<file path="src/rtl/lsu_pkg.sv">
// Shared types and constants for the load/store unit.
// The optional alignment check is enabled by defining LSU_ALIGN_CHECK_EN.
package lsu_pkg;

    typedef enum logic [1:0] {
        SZ_WORD = 2'b00,
        SZ_BYTE = 2'b01,
        SZ_HALF = 2'b10
    } size_e;

    typedef enum logic [1:0] {
        IDLE = 2'd0,
        REQ  = 2'd1,
        DONE = 2'd2
    } state_e;

    localparam logic [3:0] BE_WORD = 4'b1111;
    localparam logic [3:0] BE_LO   = 4'b0011;
    localparam logic [3:0] BE_HI   = 4'b1100;

    localparam int unsigned LSU_TIMEOUT_DEFAULT = 255;

    // Reserved size 2'b11 is handled as a word access.
    function automatic logic lsu_misaligned(input logic [1:0] sz, input logic [1:0] lo);
        return ((sz == SZ_HALF) && lo[0]) ||
               (((sz == SZ_WORD) || (sz == 2'b11)) && (lo != 2'b00));
    endfunction

endpackage

</file>
<file path="src/rtl/lsu_lane_align.sv">
// Combinational store-lane replication, byte-enable generation and
// load extract / sign-extend / rotate for the load/store unit.
module lsu_lane_align
    import lsu_pkg::*;
(
    input  logic [1:0]  i_size,
    input  logic [1:0]  i_addr_lo,
    input  logic        i_signed,
    input  logic [31:0] i_wdata,
    input  logic [31:0] i_rdata,
    output logic [3:0]  o_be,
    output logic [31:0] o_wdata,
    output logic [31:0] o_rdata
);

    logic [4:0]  w_shamt;
    logic [7:0]  w_byte;
    logic [15:0] w_half;
    logic [31:0] w_rot;

    assign w_shamt = {i_addr_lo, 3'b000};
    assign w_byte  = 8'(i_rdata >> w_shamt);
    assign w_half  = i_addr_lo[1] ? i_rdata[31:16] : i_rdata[15:0];
    assign w_rot   = 32'({i_rdata, i_rdata} >> w_shamt);

    always_comb begin
        o_be    = BE_WORD;
        o_wdata = i_wdata;
        o_rdata = w_rot;
        case (size_e'(i_size))
            SZ_BYTE: begin
                o_be    = 4'b0001 << i_addr_lo;
                o_wdata = {4{i_wdata[7:0]}};
                o_rdata = {{24{i_signed & w_byte[7]}}, w_byte};
            end
            SZ_HALF: begin
                o_be    = i_addr_lo[1] ? BE_HI : BE_LO;
                o_wdata = {2{i_wdata[15:0]}};
                o_rdata = {{16{i_signed & w_half[15]}}, w_half};
            end
            default: ;
        endcase
    end

endmodule

</file>
<file path="src/rtl/load_store_unit.sv">
// Load/store unit: turns datapath memory strobes into req/ack bus transactions.
// Define LSU_ALIGN_CHECK_EN to trap misaligned halfword/word accesses.
module load_store_unit
    import lsu_pkg::*;
#(
    parameter int unsigned TIMEOUT_CYCLES = LSU_TIMEOUT_DEFAULT
)
(
    input  logic        clk,
    input  logic        reset,
    input  logic        mem_read,
    input  logic        mem_write,
    input  logic [1:0]  size,
    input  logic        signed_load,
    input  logic [31:0] addr,
    input  logic [31:0] write_data,
    output logic [31:0] read_data,
    output logic        stall,
    output logic        bus_req,
    output logic        bus_we,
    output logic [31:0] bus_addr,
    output logic [31:0] bus_wdata,
    output logic [3:0]  bus_be,
    input  logic        bus_ack,
    input  logic [31:0] bus_rdata,
    output logic        bus_err,
    output logic        align_fault
);

    localparam logic [15:0] TO_LAST = 16'(TIMEOUT_CYCLES - 1);

    state_e      r_state;
    logic [15:0] r_cnt;
    logic [1:0]  r_addr_lo;
    logic [1:0]  r_size;
    logic        r_signed;
    logic        r_bus_req;
    logic        r_bus_we;
    logic [31:0] r_bus_addr;
    logic [31:0] r_bus_wdata;
    logic [3:0]  r_bus_be;
    logic [31:0] r_read_data;
    logic        r_bus_err;
    logic        r_align_fault;

    logic        w_idle;
    logic        w_access;
    logic        w_misalign;
    logic [1:0]  w_size;
    logic [1:0]  w_lo;
    logic        w_signed;
    logic [3:0]  w_be;
    logic [31:0] w_wdata;
    logic [31:0] w_load;

    assign w_idle   = (r_state == IDLE);
    assign w_access = mem_read | mem_write;

`ifdef LSU_ALIGN_CHECK_EN
    assign w_misalign = lsu_misaligned(size, addr[1:0]);
`else
    assign w_misalign = 1'b0;
`endif

    // Live inputs format the store in IDLE; latched fields format the load in REQ.
    assign w_size   = w_idle ? size        : r_size;
    assign w_lo     = w_idle ? addr[1:0]   : r_addr_lo;
    assign w_signed = w_idle ? signed_load : r_signed;

    lsu_lane_align u_align (
        .i_size    (w_size),
        .i_addr_lo (w_lo),
        .i_signed  (w_signed),
        .i_wdata   (write_data),
        .i_rdata   (bus_rdata),
        .o_be      (w_be),
        .o_wdata   (w_wdata),
        .o_rdata   (w_load)
    );

    always_ff @(posedge clk) begin
        if (w_idle && w_access) begin
            r_addr_lo <= addr[1:0];
            r_size    <= size;
            r_signed  <= signed_load;
        end
    end

    always_ff @(posedge clk) begin
        if (reset) begin
            r_state       <= IDLE;
            r_cnt         <= '0;
            r_bus_req     <= 1'b0;
            r_bus_we      <= 1'b0;
            r_bus_addr    <= '0;
            r_bus_wdata   <= '0;
            r_bus_be      <= '0;
            r_read_data   <= '0;
            r_bus_err     <= 1'b0;
            r_align_fault <= 1'b0;
        end else begin
            r_align_fault <= 1'b0;
            case (r_state)
                IDLE: begin
                    if (w_access) begin
                        if (w_misalign) begin
                            r_align_fault <= 1'b1;
                            r_state       <= DONE;
                        end else begin
                            r_bus_req   <= 1'b1;
                            r_bus_we    <= mem_write;
                            r_bus_addr  <= {addr[31:2], 2'b00};
                            r_bus_wdata <= w_wdata;
                            r_bus_be    <= w_be;
                            r_cnt       <= '0;
                            r_state     <= REQ;
                        end
                    end
                end
                REQ: begin
                    if (bus_ack) begin
                        r_bus_req <= 1'b0;
                        if (!r_bus_we) begin
                            r_read_data <= w_load;
                        end
                        r_state <= DONE;
                    end else if (r_cnt == TO_LAST) begin
                        // Abort: the core still commits, with zero load data and a sticky error.
                        r_bus_req   <= 1'b0;
                        r_bus_err   <= 1'b1;
                        r_read_data <= '0;
                        r_state     <= DONE;
                    end else begin
                        r_cnt <= r_cnt + 16'd1;
                    end
                end
                DONE:    r_state <= IDLE;
                default: r_state <= IDLE;
            endcase
        end
    end

    assign stall       = (w_idle & w_access) | (r_state == REQ);
    assign read_data   = r_read_data;
    assign bus_req     = r_bus_req;
    assign bus_we      = r_bus_we;
    assign bus_addr    = r_bus_addr;
    assign bus_wdata   = r_bus_wdata;
    assign bus_be      = r_bus_be;
    assign bus_err     = r_bus_err;
    assign align_fault = r_align_fault;

endmodule

</file>
<file path="config.mk">
export PLATFORM = asap7
export DESIGN_NAME = load_store_unit
export DESIGN_NICKNAME = d
export VERILOG_FILES = /design/src/rtl/lsu_pkg.sv /design/src/rtl/lsu_lane_align.sv /design/src/rtl/load_store_unit.sv
export SDC_FILE = /design/constraint.sdc
export NUM_CORES = 1
export LEC_CHECK = 0
export BUFFER_PORTS_ARGS = -buffer_cell BUFx2_ASAP7_75t_R
export CAP_MARGIN = 25
export CORE_UTILIZATION = 40
export CORNER = TC
export CTS_BUF_LIST = BUFx8_ASAP7_75t_R
export CTS_CLUSTER_DIAMETER = 30
export DETAILED_ROUTE_END_ITERATION = 8
export PLACE_DENSITY_LB_ADDON = 0.1
export RECOVER_POWER = 50
export SLEW_MARGIN = 30
export SYNTH_ARGS = -nofsm -noshare
export SYNTH_HDL_FRONTEND = slang
export SYNTH_SLANG_ARGS = --single-unit
</file>
<file path="constraint.sdc">
# times in ps, capacitances in fF
create_clock -name clk -period 354 [get_ports clk]
set_input_delay 17.7 -clock clk [delete_from_list [all_inputs] [get_ports clk]]
set_output_delay 17.7 -clock clk [all_outputs]
set_load 1 [all_outputs]
</file>
==> qor.yml <==
final_layout:
  nets: 1195
  fin_util_pct: 49.84
  fillers: 1386
  multiInputGateArea_um2: 56.53
  finalNonFillerCells: 1222
  area_growth_pct: 22.91
  seq_area_um2: 36.16
  drive_gt1_share_pct: 51.27
  diodes: 0
route:
  route.detailed.drc: 0
  drtPass1Iterations: 6
  drt_iter0_drc: 280
  wl_per_cell_um: 2.200
  ant_nets: 0
  drt_wl_total_um: 2689
  vias: 8772
  drt-vias-per-instance: 7.178
global_route:
  grt.m4_usage_pct: 2.686
  grt_use_total_pct: 9.723
  grt-ovfl-total: 0
  grt_max_degree: 55
  grtUsagem2_pct: 25.53
  grt_use_m3_pct: 16.34
  top_usage_layer: "M2"
  grt_pass1_wl_um: 4106
  grt_pass1_vias: 7832
sta:
  setup_viol: 0
  rsz0062_at_grt: "false"
  hold_viol_final: 0
  worst_slack_ps: 25.55
  period_minus_slack_ps: 328.4
  timing.fmax_mhz: 3045
  fin_skew_ps: 5.062
  finalCritPeriodShare_pct: 92.78
  tightest_slew_ps: 114.0
  hold_ws_ps: 3.496
  tns_ps: 0
  slew_headroom_pct: 64.36
  slew_viol_final: 0
yosys:
  yosys_warnings: 1
  yosysUniqueCellTypes: 32
  synth.area.top_cells: "DFFHQNx1, OA211x2, OA21x2"
  synth_top_area_share_pct: 34.90
  async_reset_ff_share_pct: 0
  ys_top_cells_by_count: "DFFHQNx1, INVx1, OA21x2"
  avgSynthCellArea_um2: 0.1181
  synth_most_common_cell: "DFFHQNx1"
  ys_seq_area_share_pct: 34.90
  netlist_instances: 877
  yosys.area.top_type: "DFFHQNx1"
  synth_ff_type: "DFFHQNx1"
  yosys_register_bits: 124
  synth_area_um2: 103.6
worst_setup_path:
  required_ps: 412
  critical_path_class: "reg2reg"
  cp_max_fo: 19
  worst_setup_path_end_kind: "flop"
  critPathLaunchType: "flop"
  cp.arrival_ps: 386
clocking:
  cts_tree: "built"
  cts_setup_buffers: 0
  numCtsBuffers: 17
  path_clk_slew_ps: 18
  clock_latency_ps: 64
  cts-root-buf: "BUFx8"
  clock_path_buffers: 2
  numClockSinks: 124
  h-tree-depth: 4
pwr:
  power.internal_uw: 876.2
  comb_power_share_pct: 31.3
  leakage_uw: 0.1153
  irDropWorstVdd_v: 0.003620
  p_clk_share_pct: 31.1
  p_per_area_nw_per_um2: 10170
  p_sw_share_pct: 32.31
  power.switching_uw: 418.3
  pwr-share-seq_pct: 37.6
floorplan:
  die_w_um: 18.09
  dieHeight_um: 18.09
  start_util_pct: 40.55
  ios: 209
  rows: 59
  dieArea_um2: 327.4
  core_um2: 255.5
place:
  dpl.cell_count: 1161
  place.port_buffers: 205
  place_congestion: 0.5639
  dp_hpwl_um: 1957
  pre_cts_ws_ps: 39.32
run_status:
  status: "finished, final reports clean"
hold_path:
  min_path_type: "in2reg"
job:
  cap_violations: 0
==> stage by stage <==
| stage | area (um^2) | total power, uW |
|---|---|---|
| global placement | 119.7 | 904.0 |
| floorplan | 103.7 | 808.2 |
| global route | 127.3 | 1336 |
| finish | 127.3 | 1295 |
| detailed placement | 119.7 | 900.7 |
| CTS | 127.4 | 1301 |
==> placed cells by master, fill, tap and decap left out, types with 5 or more instances in the layout <==
cell,instances
AND2x2,24
OAI21x1,10
AND3x1,48
DFFHQNx1,124
OR2x2,46
BUFx2,236
AOI211x1,9
OA211x2,91
BUFx6f,5
AO221x1,17
AOI21x1,7
NOR2x1,33
AO32x1,9
OR4x1,7
INVx1,121
OR3x1,37
AO21x1,76
BUFx3,22
OA21x2,98
BUFx8,18
NAND2x1,31
==> flip-flops by register name (all words and copies together), names as in the netlist <==
register,cells
bus_wdata,32
read_data,32
bus_addr,30
r_cnt,16
bus_be,4
r_addr_lo,2
r_size,2
r_state,2
bus_err,1
bus_req,1
bus_we,1
r_signed,1
==> critical path, cell delays in order, from the launching register on <==
cell and delay, ps:
DFFHQNx1 48, BUFx2 36, AO21x1 38, BUFx3 36, AND2x2 45, AO221x1 35
AO32x1 32, OA21x2 24, OA21x2 23
==> area by class of cell <==
cell class | count | area share (%)
Inverter | 122 | 4.202
Sequential cell | 124 | 28.39
Timing Repair Buffer | 264 | 15.75
Clock buffer | 18 | 2.473
Tie cell | 3 | 0.1030
Clock inverter | 14 | 1.981
Tap cell | 118 | 2.702
Multi-Input combinational cell | 559 | 44.39
==> power by group through the flow <==
| stage | clock network, uW | logic (uW) | registers [uW] |
|---|---|---|---|
| 2_1_floorplan | 0 | 308 | 500 |
| 3_3_place_gp | 0 | 402 | 502 |
| 3_5_place_dp | 0 | 399 | 502 |
| 4_1_cts | 407 | 406 | 487 |
| 5_1_grt | 422 | 426 | 488 |
| 6_report | 402 | 405 | 487 |
==> worst paths after layout <==
kind,start,end,slack [ps],cells past startpoint
setup / recovery,r_state[1],read_data[13],26,8
hold reg to reg,r_cnt[7],r_cnt[7],52,1
setup reg to reg,r_state[1],read_data[13],26,8
hold / removal,write_data[0],bus_wdata[16],3,4
==> repair_timing <==
item,4_1_cts,5_1_grt
endpoints found under the hold margin,22,1
hold buffers,28,1
resized for setup,0,0
==> metal layers <==
metal / vias to the layer above / wire [um] / part of all wire [%]
M1: 3459 / - / -
M5: 4 / 147 / 5.5
M6: 4 / 0 / 0
M4: 146 / 256 / 9.5
M3: 580 / 1106 / 41
M2: 4579 / 1178 / 44
M7: - / 0 / 0
==> kinds of logic (layout without fill, tap and decap cells) <==
group | after synthesis | in the layout | synth area share, %
other cells | 1 | 3 | 0.04222
xor+xnor | 5 | 5 | 0.7740
buf+inv | 193 | 418 | 10.44
flops | 124 | 124 | 34.90
simple gates | 232 | 232 | 19.98
compound gates | 322 | 322 | 33.86
(Power assumes the default switching activity.)
